$ cat config.mk
export PLATFORM = asap7
export DESIGN_NAME = cic3_row_readout
export DESIGN_NICKNAME = d
export VERILOG_FILES = /design/src/rtl/cic3_row_readout.sv
export SDC_FILE = /design/constraint.sdc
export NUM_CORES = 1
export LEC_CHECK = 0
export BUFFER_PORTS_ARGS = -buffer_cell BUFx2_ASAP7_75t_R
export CORE_AREA = 1 1 15.6 14.4
export CORNER = TC
export DETAILED_ROUTE_END_ITERATION = 8
export DIE_AREA = 0 0 16.6 15.4
export PLACE_DENSITY = 0.56
export SYNTH_ARGS = -nofsm -noshare
export SYNTH_HDL_FRONTEND = slang
export SYNTH_SLANG_ARGS = --single-unit
$ cat constraint.sdc
# times in ps, capacitances in fF
create_clock -name clk -period 480 [get_ports clk]
set_input_delay 96 -clock clk [delete_from_list [all_inputs] [get_ports clk]]
set_output_delay 96 -clock clk [all_outputs]
set_load 5 [all_outputs]
$ cat src/rtl/cic3_row_readout.sv
// Filter-row capture into a 2-entry frame FIFO, serialised as {tag, data[, parity]} LSB first.
// Optional even-parity trailer bit is enabled by defining CIC3_ROW_PARITY_EN.
module cic3_row_readout #(
    parameter int NUM_FILTERS = 24,
    parameter int TAG_W       = 4
) (
    input  logic                   clk,
    input  logic                   reset,
    input  logic [NUM_FILTERS-1:0] filt_in,
    input  logic                   sample,
    input  logic                   clr_ovf,
    input  logic                   ser_ready,
    output logic                   ser_data,
    output logic                   ser_valid,
    output logic                   ser_sof,
    output logic                   overflow
);
    localparam int ENTRY_W = TAG_W + NUM_FILTERS;
    localparam int MAX_SEG = (NUM_FILTERS > TAG_W) ? NUM_FILTERS : TAG_W;
    localparam int CNT_W   = ($clog2(MAX_SEG) < 1) ? 1 : $clog2(MAX_SEG);

`ifdef CIC3_ROW_PARITY_EN
    localparam int SHR_W = ENTRY_W + 1;
    typedef enum logic [1:0] {IDLE, HDR, DATA, PAR} state_t;
`else
    localparam int SHR_W = ENTRY_W;
    typedef enum logic [1:0] {IDLE, HDR, DATA} state_t;
`endif

    logic [ENTRY_W-1:0] mem [2];
    logic               rd_ptr, wr_ptr;
    logic [1:0]         count;
    logic [TAG_W-1:0]   tag_cnt;
    logic [SHR_W-1:0]   shreg;
    logic [CNT_W-1:0]   bit_cnt;
    state_t             state, state_next;
    logic               xfer, last_bit, pop, push, drop, load;
    logic [ENTRY_W-1:0] load_entry;

    // Reorder an entry {tag, data} into transmit order: tag first, then data, then parity.
    function automatic logic [SHR_W-1:0] frame_of(input logic [ENTRY_W-1:0] entry);
`ifdef CIC3_ROW_PARITY_EN
        return {^entry, entry[NUM_FILTERS-1:0], entry[ENTRY_W-1 -: TAG_W]};
`else
        return {entry[NUM_FILTERS-1:0], entry[ENTRY_W-1 -: TAG_W]};
`endif
    endfunction

    assign ser_valid = (state != IDLE);
    assign ser_data  = ser_valid & shreg[0];
    assign ser_sof   = (state == HDR) && (bit_cnt == '0);
    assign xfer      = ser_valid & ser_ready;
`ifdef CIC3_ROW_PARITY_EN
    assign last_bit  = (state == PAR);
`else
    assign last_bit  = (state == DATA) && (bit_cnt == CNT_W'(NUM_FILTERS - 1));
`endif
    // The head entry stays in the FIFO until its last bit leaves, so a full FIFO
    // can still accept a sample on the cycle that frees a slot.
    assign pop  = xfer & last_bit;
    assign push = sample & ((count != 2'd2) | pop);
    assign drop = sample & (count == 2'd2) & ~pop;
    assign load_entry = (state == IDLE) ? mem[rd_ptr] : mem[~rd_ptr];

    always_comb begin
        state_next = state;
        load       = 1'b0;
        case (state)
            IDLE: begin
                if (count != 2'd0) begin
                    state_next = HDR;
                    load       = 1'b1;
                end
            end
            HDR: begin
                if (xfer && bit_cnt == CNT_W'(TAG_W - 1)) state_next = DATA;
            end
            DATA: begin
                if (xfer && bit_cnt == CNT_W'(NUM_FILTERS - 1)) begin
`ifdef CIC3_ROW_PARITY_EN
                    state_next = PAR;
`else
                    state_next = (count == 2'd2) ? HDR : IDLE;
                    load       = (count == 2'd2);
`endif
                end
            end
`ifdef CIC3_ROW_PARITY_EN
            PAR: begin
                if (xfer) begin
                    state_next = (count == 2'd2) ? HDR : IDLE;
                    load       = (count == 2'd2);
                end
            end
`endif
            default: state_next = IDLE;
        endcase
    end

    always_ff @(posedge clk) begin
        if (reset) begin
            state    <= IDLE;
            count    <= 2'd0;
            rd_ptr   <= 1'b0;
            wr_ptr   <= 1'b0;
            tag_cnt  <= '0;
            overflow <= 1'b0;
            shreg    <= '0;
            bit_cnt  <= '0;
        end else begin
            state <= state_next;
            count <= count + {1'b0, push} - {1'b0, pop};
            if (push) begin
                wr_ptr  <= ~wr_ptr;
                tag_cnt <= tag_cnt + TAG_W'(1);
            end
            if (pop) rd_ptr <= ~rd_ptr;
            if (drop) overflow <= 1'b1;
            else if (clr_ovf) overflow <= 1'b0;
            if (load) shreg <= frame_of(load_entry);
            else if (xfer) shreg <= shreg >> 1;
            if (load || (xfer && state_next != state)) bit_cnt <= '0;
            else if (xfer) bit_cnt <= bit_cnt + CNT_W'(1);
        end
    end

    // Storage only; occupancy is tracked by count and the pointers.
    always_ff @(posedge clk) begin
        if (!reset && push) mem[wr_ptr] <= {tag_cnt, filt_in};
    end

endmodule

# [Word-level counts from Yosys, hierarchy flattened]
# Memory sizes are Yosys's and may differ from the RTL's. A register that Yosys moved wholly into a read port is not among the register bits.
# Index checks and enable logic that the tools add are counted.
[word_totals] inputBits=29 out_inout_bits=4 reg_bits=44 ramBits=56 mem_count=1
[memory_table] memory="mem" depth=2 width=28 rd=2 rd_ports_with_merged_regs=1 write_ports=1 line_no="30" rtl="logic [ENTRY_W-1:0] mem [2];"
[op_classes] n_bitwise=10 add_sub_neg=4 reduce_logical=15 n_mux=17 eq_ne=7
[ops] operator="$mux W28" n=3
[ops] operator="$mux W1" n=9
[ops] operator="$reduce_bool A2 Y1" n=4
[ops] operator="$and A1 B1 Y1" n=6
[ops] operator="$logic_and A1 B1 Y1" n=6
[ops] operator="$mux W2" n=3
[ops] operator="$pmux W2 S3" n=1
[ops] operator="$add A5 B1 Y5 const B" n=1
[ops] operator="$eq A5 B2 Y1 const B" n=1
[ops] operator="$eq A5 B5 Y1 const B" n=1
[ops] operator="$logic_not A5 Y1" n=1
[ops] operator="$add A4 B1 Y4 const B" n=1
[ops] operator="$eq A2 B2 Y1 const B" n=2
[ops] operator="$not A1 Y1" n=3
[ops] operator="$add A2 B1 Y2" n=1
[ops] operator="$eq A2 B1 Y1 const B" n=1
[ops] operator="$logic_not A2 Y1" n=1
[ops] operator="$ne A2 B2 Y1" n=1
[ops] operator="$ne A2 B2 Y1 const B" n=1
[ops] operator="$pmux W1 S2" n=1
[ops] operator="$reduce_or A2 Y1" n=1
[ops] operator="$sub A2 B1 Y2" n=1
[ops] operator="$logic_not A1 Y1" n=1
[ops] operator="$logic_or A1 B1 Y1" n=1
[ops] operator="$or A1 B1 Y1" n=1

# [Logic depth before layout (Yosys ltp)]
# Gate-level depths: netlist (run 1).
[logic_depth] depth_word=9 mapped_depth=9

# [Worst setup path before layout (run 1)]
# Ideal clock, no wire load.
[synth_timing] kind="input-to-reg" from="in ser_ready" to="reg tag_cnt[1]" path_stages=8 arrival_time_ps=277.2 path_slack_ps=181.8 n_path_buf=4 required_ps=459.0 cell_sequence="BUFx2 AND2x2 AO32x1 BUFx6f BUFx12f BUFx12f AO21x1 AOI21x1"
[synth_via] elab_chain_cells=4
[synth_lines] element="from (decl)" line_no="12" rtl="input logic ser_ready,"
[synth_lines] element="$and A1 B1 Y1" line_no="52" rtl="assign xfer = ser_valid & ser_ready;"
[synth_lines] element="$and A1 B1 Y1" line_no="60" rtl="assign pop = xfer & last_bit;"
[synth_lines] element="$or A1 B1 Y1" line_no="61" rtl="assign push = sample & ((count != 2'd2) | pop);"
[synth_lines] element="$and A1 B1 Y1" line_no="61"
[synth_lines] element="to (signal assigned)" line_no="115" rtl="tag_cnt <= tag_cnt + TAG_W'(1);"
[synth_lines] element="to (decl)" line_no="33" rtl="logic [TAG_W-1:0] tag_cnt;"
# No other way between the ends.
# A chain may end at the register's enable or synchronous reset.

# [Worst setup path after layout (run 1)]
[layout_timing] from="reg state[0]" to="mem mem[1][14] in the netlist's numbering"
[layout_via] elab_chain_cells=8
[layout_lines] element="from (decl)" line_no="36" rtl="state_t state, state_next;"
[layout_lines] element="from (signal assigned)" line_no="111" rtl="state <= state_next;"
[layout_lines] element="$reduce_bool A2 Y1 or $eq A2 B2 Y1 (tied branches)" line_no="49, 56"
[layout_lines] element="$and A1 B1 Y1 or $logic_and A1 B1 Y1 (tied branches)" line_no="52, 56"
[layout_lines] element="$and A1 B1 Y1 (*)" line_no="60"
[layout_lines] element="$or A1 B1 Y1 (*)" line_no="61"
[layout_lines] element="$and A1 B1 Y1 (*)" line_no="61"
[layout_lines] element="$logic_and A1 B1 Y1 (*)" line_no="129" rtl="if (!reset && push) mem[wr_ptr] <= {tag_cnt, filt_in};"
[layout_lines] element="$mux W1 (*)" line_no="129"
[layout_lines] element="$mux W1 (implied by the code) (*)" line_no="129"
[layout_lines] element="to (decl)" line_no="30"
# Every way passes the cells marked *; elsewhere a longest branch is shown, timed or not.

==> results of run 1 <==
[metrics by stage]
stage | power [mW] | area [um^2] | cells
after detailed placement | 0.608 | 76.3 | 651
after floorplan | 0.594 | 75.3 | 563
after global routing | 0.772 | 78.3 | 667
final | 0.746 | 78.3 | 667
after global placement | 0.605 | 76.3 | 651
after CTS | 0.751 | 78.3 | 667
[power by group through the flow]
stage,logic [mW],registers (mW),clock network (mW)
2_1_floorplan,0.192,0.401,0
3_3_place_gp,0.198,0.407,0
3_5_place_dp,0.201,0.407,0
4_1_cts,0.201,0.395,0.155
5_1_grt,0.212,0.399,0.161
6_report,0.200,0.395,0.152
[area by class of cell]
type,instances,area (um^2)
fillers,922,114
multi-input cells,368,38.8
flip-flops and latches,101,29.5
repair buffers,42,3.38
well taps,98,2.86
inverters,42,1.88
clock buffers,13,1.62
clock inverters,3,0.306
[synth_stat cells]
master / number / area, um^2
OR3x1: 3 / 0.262
OR5x1: 3 / 0.350
AND2x2: 12 / 1.05
AO221x1: 1 / 0.146
BUFx2: 29 / 2.11
INVx1: 41 / 1.79
OA211x2: 58 / 6.77
BUFx12f: 6 / 1.57
XOR2x2: 2 / 0.321
OA31x2: 1 / 0.219
INVx4: 1 / 0.0875
AND2x4: 3 / 0.437
NAND2x1: 38 / 3.32
OA21x2: 3 / 0.306
AND3x1: 41 / 3.59
OAI21x1: 1 / 0.117
AND4x1: 6 / 0.612
AO21x2: 49 / 5.00
NOR3x1: 1 / 0.160
BUFx3: 16 / 1.40
OA222x2: 1 / 0.175
DFFHQNx1: 101 / 29.5
OA221x2: 1 / 0.233
BUFx6f: 1 / 0.146
NAND2x2: 1 / 0.146
NOR2x1: 12 / 1.05
AO32x1: 1 / 0.117
OR4x1: 1 / 0.102
AOI21x1: 86 / 10.0
MAJx2: 1 / 0.131
AO21x1: 32 / 2.80
AND5x1: 2 / 0.233
OR2x2: 4 / 0.350
AO31x2: 1 / 0.233
XNOR2x2: 3 / 0.481
[routing by layer]
metal	part of all wire, %	vias up	global-route usage (%)
M7	0	-	0
M6	0	0	0
M5	2.0	0	1.43
M4	6.2	29	2.40
M3	50	174	13.2
M2	42	2727	14.7
M1	-	1979	-
[worst paths after layout]
kind                          end  slack [ps]  depth (start not counted)
max          mem[1][14]$_DFFE_PP_          75                          7
min           mem[0][5]$_DFFE_PP_          49                          2
max reg2reg  mem[1][14]$_DFFE_PP_          75                          7
min reg2reg  mem[1][25]$_DFFE_PP_          53                          1
[flip-flops by register name (all words and copies together) (netlist names), 2 cells and up, named ones only]
name     cells
bit_cnt      5
count        2
mem         56
shreg       28
state        2
tag_cnt      4
[kinds of logic after synthesis]
kind of cell    after synthesis
flops                       101
simple gates                127
xor+xnor                      5
buf+inv                      94
compound gates              235
fa+ha+maj                     1
[critical path: cells and delay by family (launching register included)]
| kind | cells | cell delay (ps) |
|---|---|---|
| flip-flops | 1 | 92 |
| AND/OR/NAND/NOR | 2 | 88 |
| buffers and inverters | 2 | 75 |
| AO/OA/AOI/OAI | 3 | 124 |
==> summary.md, run 1 <==
| Metric | Value |
|---|---|
| Worst-path cell chain | `AND2x4 > INVx4 > AND4x1 > AO32x2 > BUFx6f > AOI21x1 > AO21x2` |
| Hold_sp | `filt_in[5]` |
| Post-cts resize count | `0` |
| CP startpoint kind | `register` |
| CTS root buffer | `BUFx4` |
| Pre-CTS WS | `between 80 and 90 ps` |
| Slew Viols, Final | `0` |
| Share of layout cells above drive strength 1 | `between 30% and 40%` |
| Routed length on M3 | `~680 um` |
| CTS tree | `done` |
| Internal | `approximately 0.52 mW` |
| Worst Path Class, Setup | `register to register` |
| Worst-Margin Slew | `~210 ps` |
| Post-CTS setup buffers | `0` |
| Simple-Gate Fraction of Synth Area | `15.5%` |
| # diodes | `0` |
| Power Density | `roughly 9500 nW/um^2` |
| Sw Share | `30.1%` |
| Crit path DAT | `approximately 470 ps` |
| Synth Instances | `563` |
| Synth-to-Final Area Change | `3.91%` |
| Initial Util | `39.2%` |
| Final Setup Violations | `0` |
| Vias in the first global route | `roughly 4,500` |
| Maxcap violations | `0` |
| # hold bufs at CTS | `0` |
| Total negative slack | `0 ps` |
| Final hold vios | `0` |
| Fmax | `roughly 2500 MHz` |
| Clock Power Share | `between 20% and 30%` |
| GRT Residual Overflow | `0` |
| Tcrit/Tclk final | `a little over four fifths` |
| Remaining DRCs | `0` |
| M4 wire length | `between 80 and 90 um` |
| # clock sinks | `roughly 100` |
| Clock buffer depth | `2` |
| Post-synthesis adder-cell area fraction | `0.174%` |
| Height of the die | `15.4 um` |
| Via-to-Cell Ratio | `7.36` |
| Count of different cell masters after synthesis | `35` |
| Crit path max fanout | `33` |
| LEAKAGE | `~66 nW` |
| ANT nets after route | `0` |
| Core Footprint | `approximately 190 um^2` |
| Commonest non-fill, non-tap cells in the layout | `DFFHQNx1 (101), AOI21x1 (86), OA211x2 (58)` |
| Yosys reg bits | `between 100 and 150` |
| Worst setup margin | `about 75 ps` |
| Hold WC Path Type | `input pin to register` |
| Most common cell after layout, fill and taps aside | `DFFHQNx1` |
| Post-Route Utilization | `40.7%` |
| Status | `finished, final reports clean` |
| Sequential share of power | `a little over half` |
| Num CTS Buffers | `9` |
| Hold slack | `49.4 ps` |
| WL/cell | `~2.1 um` |
| Max IR drop VDD | `about 2.5 mV` |
| Mean Syn Cell Area | `roughly 0.13 um^2` |
| Max-slew headroom | `between 30% and 40%` |
| Largest net degree at the start of global routing | `70` |
| Worst r2r src | `state[0]$_SDFF_PP0_` |
| Period minus WS final | `405 ps` |
| Global-route wire length before repair | `between 2000 and 2500 um` |
| Worst EP required | `545 ps` |
| Max incr delay on CP | `92 ps` |
| Num ports | `33` |
| Ys Warns | `1` |
| Die width | `16.6 um` |
| Worst skew pair latency | `approximately 67 ps` |
| Psw | `0.225 mW` |
| CTS clk-pin slew, worst paths | `a little over 30 ps` |
| DP Wirelength | `866 um` |
| Compound-cell area share of the yosys netlist | `approximately a third` |
| GP Congestion | `around 0.57` |
| Rows | `49` |
| H-Tree Depth | `3` |
| DRT iter0 DRCs | `113` |
| Nets | `just under 600` |
| RSZ-0062 raised after global routing | `false` |
| Mapped cell area | `75.3 um^2` |
| CP max-delay cell | `DFFHQNx1` |
| Routed vias | `between 4,000 and 5,000` |
| Synth Net Count | `between 500 and 600` |
| DIE AREA | `between 200 and 300 um^2` |
| Combinational share of power | `26.8%` |
| Drt first pass iters | `4` |
| Crit path from | `state[0]$_SDFF_PP0_` |
| IO buf count | `32` |
| Routed WL | `between 1000 and 1500 um` |
| M2 WL | `between 500 and 600 um` |
| Xor-xnor portion of the synthesized cell area | `under 10%` |
| Seq/Total Area, Yosys | `approximately two fifths` |
| CP Capture Type | `register` |
| GRT Overall Usage | `between 6 and 7%` |
| Largest family of logic cells by synthesized area | `compound AO/OA/AOI/OAI gates` |
| Clk_skew | `between 4 and 5 ps` |
Note: power is estimated with default switching activity, not from simulation.
==> run 2, diff against run 1 <==
==> constraint.sdc (replaced) <==
# times in ps, capacitances in fF
create_clock -name clk -period 400 [get_ports clk]
set_input_delay 80 -clock clk [delete_from_list [all_inputs] [get_ports clk]]
set_output_delay 80 -clock clk [all_outputs]
set_load 5 [all_outputs]
==> run 2 against run 1 <==
Sequential power is 20% higher; global-route usage is 0.15 points higher; first-iteration DRC count is 11% higher; clock skew is 0.52 ps higher; count of clock-buffer cells in the layout is 1 higher; critical path depth is 3 lower; sequential cell count stayed put; sequential share of layout area is 0.38 points lower; non-clock buffer count is 4 higher; combinational power is 21% higher; via count is 1.9% lower; worst hold slack worse by 17 ps; critical path type is now register to output port; highest routed layer unchanged.
==> summary.md, run 2 (same netlist as run 1, synthesis figures left out) <==
| Metric | Value |
|---|---|
| CTS clk-pin slew, worst paths | `32 ps (about the same)` |
| GRT Residual Overflow | `0 (unchanged)` |
| Largest net degree at the start of global routing | `70 (unchanged)` |
| Hold_sp | `filt_in[7]` |
| Biggest regs | `mem x56, shreg x28, bit_cnt x5` |
| Total negative slack | `0 ps (unchanged)` |
| Num ports | `33 (unchanged)` |
| Post-cts resize count | `0 (unchanged)` |
| H-Tree Depth | `3 (unchanged)` |
| Global-route wire length before repair | `2240 um (+2.5%)` |
| Vias in the first global route | `4,573 (+1.2%)` |
| Rows | `49 (unchanged)` |
| Hold WC Path Type | `input pin to register` |
| Max IR drop VDD | `2.83 mV (+13%)` |
| Status | `finished, final reports clean` |
| Worst skew pair latency | `68 ps (about the same)` |
| Routed vias | `4,815 (-1.9%)` |
| CP startpoint kind | `register` |
| RSZ-0062 raised after global routing | `false` |
| Fillers | `952 (+3.3%)` |
| Nets | `597 (+0.67%)` |
| Hold EP | `mem[1][7]$_DFFE_PP_` |
| R2R depth | `8 (+1)` |
| WL/cell | `2.03 um (-0.89%)` |
| Worst EP required | `320 ps (-225 ps)` |
| Reg2reg setup slack | `66 ps (-9 ps)` |
| Worst-Margin Slew | `119 ps (-86.8 ps)` |
| Worst Hold Depth | `2 (unchanged)` |
| # diodes | `0 (unchanged)` |
| Final Setup Violations | `0 (unchanged)` |
| Synth-to-Final Area Change | `4.98%` |
| Via-to-Cell Ratio | `7.18 (-2.5%)` |
| CP Capture Type | `output port` |
| Remaining DRCs | `0 (unchanged)` |
| Worst Path Class, Setup | `register to output port` |
| Clk_skew | `5.18 ps (+0.524 ps)` |
| CTS root buffer | `BUFx4` |
| Worst R2R End | `shreg[25]$_SDFFE_PP0P_` |
| Commonest non-fill, non-tap cells in the layout | `DFFHQNx1 (101), AOI21x1 (86), OA211x2 (58)` |
| Crit path max fanout | `7 (-79%)` |
| Reg with most FFs | `mem` |
| Die width | `16.6 um (unchanged)` |
| # hold bufs at CTS | `0 (unchanged)` |
| DIE AREA | `256 um^2 (unchanged)` |
| Period minus WS final | `~370 ps` |
| # clock sinks | `101 (unchanged)` |
| Share of layout cells above drive strength 1 | `35.6% (+0.45 points)` |
| M2 WL | `569 um (-1.4%)` |
| Most common cell after layout, fill and taps aside | `DFFHQNx1` |
| Core Footprint | `192 um^2 (unchanged)` |
| Clock buffer depth | `2 (unchanged)` |
| GP Congestion | `0.542 (-5.6%)` |
| IO buf count | `32 (unchanged)` |
| Post-CTS setup buffers | `0 (unchanged)` |
| Post-Route Utilization | `41.1% (+0.42 points)` |
| GRT Overall Usage | `6.70% (+0.15 points)` |
| Maxcap violations | `0 (unchanged)` |
| DRT iter0 DRCs | `125 (+11%)` |
| CTS tree | `done` |
| Crit path DAT | `288 ps (-181 ps)` |
| Max reg flops | `56 (unchanged)` |
| Tcrit/Tclk final | `92.1%` |
| Routed WL | `1360 um (-0.29%)` |
| Max-slew headroom | `62.9% (+27 points)` |
| M4 wire length | `79 um (-7.1%)` |
| DP Wirelength | `874 um (+0.96%)` |
| Initial Util | `39.2% (unchanged)` |
| Drt first pass iters | `4 (unchanged)` |
| Num CTS Buffers | `9 (unchanged)` |
| ANT nets after route | `0 (unchanged)` |
| Worst r2r src | `state[1]$_SDFF_PP0_` |
| Routed length on M3 | `685 um (+1.0%)` |
| Fmax | `roughly 2700 MHz` |
| Height of the die | `15.4 um (unchanged)` |
| Final hold vios | `0 (unchanged)` |
| Slew Viols, Final | `0 (unchanged)` |
| Power Density | `11,600 nW/um^2 (+21%)` |
| LEAKAGE | `66.8 nW (+1.4%)` |
==> run 2: where the power goes <==
group | internal [mW] | switching, mW
Clock | 0.0968 | 0.104
Combinational | 0.132 | 0.110
Sequential | 0.416 | 0.0568
==> run 2: worst max path at each step <==
stage / startpoint / endpoint / slack, ps / cells past startpoint
2_1_floorplan: state[1]$_SDFF_PP0_ / mem[0][24]$_DFFE_PP_ / 108 / 9
3_3_place_gp: state[1]$_SDFF_PP0_ / shreg[27]$_SDFFE_PP0P_ / 78 / 7
3_5_place_dp: state[1]$_SDFF_PP0_ / shreg[27]$_SDFFE_PP0P_ / 75 / 7
4_1_cts: state[1]$_SDFF_PP0_ / ser_sof / 30 / 4
5_1_grt: state[1]$_SDFF_PP0_ / ser_sof / 17 / 4
6_report: state[1]$_SDFF_PP0_ / ser_sof / 32 / 4
==> run 2: per-stage QoR <==
| step | setup slack [ps] | std cells | hold slack [ps] | total power [mW] | area [um^2] |
|---|---|---|---|---|---|
| 6_report | 31.7 | 671 | 32.3 | 0.915 | 79.1 |
| 3_5_place_dp | 75.2 | 655 | 53.6 | 0.731 | 76.7 |
| 5_1_grt | 16.6 | 671 | 26.5 | 0.947 | 79.1 |
| 2_1_floorplan | 108 | 563 | 51.5 | 0.712 | 75.3 |
| 4_1_cts | 29.9 | 671 | 30.4 | 0.922 | 79.1 |
| 3_3_place_gp | 77.6 | 655 | 53.3 | 0.728 | 76.7 |
==> run 2: layer usage <==
layer	up-vias	track usage (%)	part of all wire (%)
M1	1987	-	-
M7	-	0	0
M5	0	1.71	2.1
M4	31	2.07	5.8
M2	2625	15.4	42
M6	0	0	0
M3	172	13.4	50
==> run 2: critical path, cell delays in order, from the launching register on <==
cell and delay (ps):
DFFHQNx1 79, INVx1 36, OR5x1 58, NOR3x1 18, BUFx2 30
==> run 2: area by class of cell <==
type	instances	area, um^2	share of cell area [%]
clock buffers	14	1.95	2.47
clock inverters	2	0.423	0.535
inverters	42	1.88	2.38
multi-input cells	368	38.8	49.0
flip-flops and latches	101	29.5	37.3
well taps	98	2.86	3.61
repair buffers	46	3.73	4.72
==> run 3, diff against run 2 <==
--- a/config.mk
+++ b/config.mk
@@ -5,12 +5,13 @@
 export SDC_FILE = /design/constraint.sdc
 export NUM_CORES = 1
 export LEC_CHECK = 0
-export BUFFER_PORTS_ARGS = -buffer_cell BUFx2_ASAP7_75t_R
+export BUFFER_PORTS_ARGS = -buffer_cell BUFx3_ASAP7_75t_R
 export CORE_AREA = 1 1 15.6 14.4
 export CORNER = TC
 export DETAILED_ROUTE_END_ITERATION = 8
 export DIE_AREA = 0 0 16.6 15.4
 export PLACE_DENSITY = 0.56
+export RECOVER_POWER = 25
 export SYNTH_ARGS = -nofsm -noshare
 export SYNTH_HDL_FRONTEND = slang
 export SYNTH_SLANG_ARGS = --single-unit
==> run 3 against run 2 <==
Clock power decreased by 9.5%; power decreased by 2.2%; utilization decreased by 0.091 points; combinational power about the same; sequential share of layout area increased by 0.083 points; register-to-register slack got worse by 48 ps; worst hold slack got worse by 2.0 ps; largest cell class unchanged; largest power group unchanged.
==> summary.md, run 3 (same netlist as run 1, synthesis figures left out) <==
| Metric | Value |
|---|---|
| Status | `finished, final reports clean` |
| Final Setup Violations | `0 (unchanged)` |
| Internal | `0.621 mW (-3.7%)` |
| Clock Power Share | `20.2% (-1.7 points)` |
| Worst setup margin | `17.7 ps (-14.0 ps)` |
| Reg with most FFs | `mem` |
| Pre-CTS WS | `65.9 ps (-9.37 ps)` |
| Height of the die | `15.4 um (unchanged)` |
| Clock buffer depth | `2 (unchanged)` |
| Routed length on M3 | `680 um (-0.73%)` |
| CTS clk-pin slew, worst paths | `31 ps (about the same)` |
| Crit path max fanout | `30 (+23)` |
| Biggest regs | `mem x56, shreg x28, bit_cnt x5` |
| # diodes | `0 (unchanged)` |
| Worst r2r src | `state[1]$_SDFF_PP0_` |
| Sw Share | `30.7% (+1.1 points)` |
| IO buf count | `32 (unchanged)` |
| Max-slew headroom | `49.8% (-13 points)` |
| Reg2reg setup slack | `18 ps (-48 ps)` |
| H-Tree Depth | `3 (unchanged)` |
| RSZ-0062 raised after global routing | `false` |
| DRT iter0 DRCs | `87 (-30%)` |
| Tcrit/Tclk final | `95.6% (+3.5 points)` |
| Largest net degree at the start of global routing | `70 (unchanged)` |
| Drt first pass iters | `4 (unchanged)` |
| Slew Viols, Final | `0 (unchanged)` |
| Synth-to-Final Area Change | `4.74%` |
| Fmax | `2620 MHz (-3.7%)` |
| Vias in the first global route | `4,638 (+1.4%)` |
| Remaining DRCs | `0 (unchanged)` |
| # clock sinks | `101 (unchanged)` |
| Tot Pwr | `0.895 mW (-2.2%)` |
| Commonest non-fill, non-tap cells in the layout | `DFFHQNx1 (101), AOI21x1 (86), OA211x2 (58)` |
| Die width | `16.6 um (unchanged)` |
| Nets | `597 (unchanged)` |
| Share of layout cells above drive strength 1 | `35.4% (-0.17 points)` |
| Routed WL | `1370 um (+0.51%)` |
| R2R depth | `7 (-1)` |
| DIE AREA | `256 um^2 (unchanged)` |
| Worst-Margin Slew | `160 ps (+41.8 ps)` |
| Combinational share of power | `27.1% (+0.6 points)` |
| Power Density | `11,400 nW/um^2 (-2.0%)` |
| Post-CTS setup buffers | `0 (unchanged)` |
| Clk_skew | `5.97 ps (+0.789 ps)` |
| M4 wire length | `75 um (-5.1%)` |
| Num CTS Buffers | `9 (unchanged)` |
| GRT Residual Overflow | `0 (unchanged)` |
| Placed Cells | `655 (unchanged)` |
| GRT Overall Usage | `6.59% (-0.11 points)` |
| Hold_sp | `reset` |
| Period minus WS final | `382 ps (+14.0 ps)` |
| Final hold vios | `0 (unchanged)` |
| Global-route wire length before repair | `2230 um (-0.85%)` |
| M2 WL | `586 um (+3.0%)` |
| # hold bufs at CTS | `0 (unchanged)` |
| Worst R2R End | `mem[0][0]$_DFFE_PP_` |
| Worst Hold Depth | `2 (unchanged)` |
| Max IR drop VDD | `2.75 mV (-3.0%)` |
| Worst Path Class, Setup | `register to register` |
| Num ports | `33 (unchanged)` |
| Routed vias | `4,888 (+1.5%)` |
| CP startpoint kind | `register` |
| DP Wirelength | `869 um (-0.55%)` |
| Most common cell after layout, fill and taps aside | `DFFHQNx1` |
| CTS root buffer | `BUFx4` |
| LEAKAGE | `66.8 nW (about the same)` |
| Hold EP | `state[0]$_SDFF_PP0_` |
| Max reg flops | `56 (unchanged)` |
| Initial Util | `39.2% (unchanged)` |
| WL/cell | `2.04 um (+0.51%)` |
| Hold WC Path Type | `input pin to register` |
| Via-to-Cell Ratio | `7.28 (+1.5%)` |
| CTS tree | `done` |
| Layout Cells excl Fill | `671 (unchanged)` |
| Psw | `0.275 mW (+1.5%)` |
| GP Congestion | `0.523 (-3.5%)` |
| Maxcap violations | `0 (unchanged)` |
| Core Footprint | `192 um^2 (unchanged)` |
| CP Capture Type | `register` |
| Rows | `49 (unchanged)` |
| Worst skew pair latency | `69 ps (about the same)` |
| Total negative slack | `0 ps (unchanged)` |
| Sequential share of power | `52.7% (+1.1 points)` |
| Crit path DAT | `449 ps (+161 ps)` |
| ANT nets after route | `0 (unchanged)` |
| Worst EP required | `467 ps (+147 ps)` |
| Post-cts resize count | `0 (unchanged)` |
| Post-Route Utilization | `41.0% (-0.091 points)` |
[run 3: cell count changes in the layout (fill, tap and decap cells not counted), moves of 2 or more]
cell	before	now
BUFx3	11	42
BUFx2	33	4
AND2x2	12	14
AND2x4	3	1
BUFx6f	3	1
INVx5	0	2
[run 3: worst max path at each step]
stage / cells after the start / slack [ps] / end / startpoint
CTS: 4 / 34 / ser_sof / state[1]$_SDFF_PP0_
finish: 7 / 18 / mem[0][0]$_DFFE_PP_ / state[1]$_SDFF_PP0_
floorplan: 9 / 108 / mem[0][24]$_DFFE_PP_ / state[1]$_SDFF_PP0_
detailed placement: 6 / 66 / mem[0][3]$_DFFE_PP_ / state[1]$_SDFF_PP0_
global placement: 7 / 69 / mem[0][2]$_DFFE_PP_ / state[1]$_SDFF_PP0_
global route: 7 / 10 / mem[1][0]$_DFFE_PP_ / state[1]$_SDFF_PP0_
[run 3: layout make-up]
| cell class | instances | area, um^2 |
|---|---|---|
| clock inverter | 4 | 0.671 |
| timing repair buffer | 46 | 4.04 |
| inverter | 42 | 1.88 |
| fill | 916 | 113 |
| clock buffer | 12 | 1.40 |
| sequential | 101 | 29.5 |
| multi-input combinational | 368 | 38.6 |
| tap | 98 | 2.86 |
[run 3: power groups by stage]
| stage | sequential (mW) | clock, mW | combinational (mW) |
|---|---|---|---|
| finish | 0.472 | 0.181 | 0.243 |
| floorplan | 0.482 | 0 | 0.231 |
| global placement | 0.487 | 0 | 0.244 |
| global route | 0.477 | 0.192 | 0.257 |
| detailed placement | 0.487 | 0 | 0.247 |
| CTS | 0.473 | 0.184 | 0.248 |
[run 3: worst max-delay path: stages, from the launching register on]
cell and delay (ps):
DFFHQNx1 78, AND2x2 42, INVx4 10, AND4x1 39, AO32x2 65, BUFx3 75
AOI21x1 25, AO21x2 30
[run 3: per-layer routing]
layer,share of wire [%],vias to the layer above,global-route usage (%)
M1,-,1987,-
M2,43,2721,15.0
M3,50,156,13.2
M4,5.5,24,2.36
M5,2.1,0,1.41
M6,0,0,0
M7,0,-,0
[run 3: per-stage QoR]
step	cell area, um^2	hold slack (ps)
finish	78.9	30.3
global route	78.9	24.0
CTS	79.4	27.9
detailed placement	77.4	53.3
global placement	77.4	52.9
floorplan	75.3	51.5
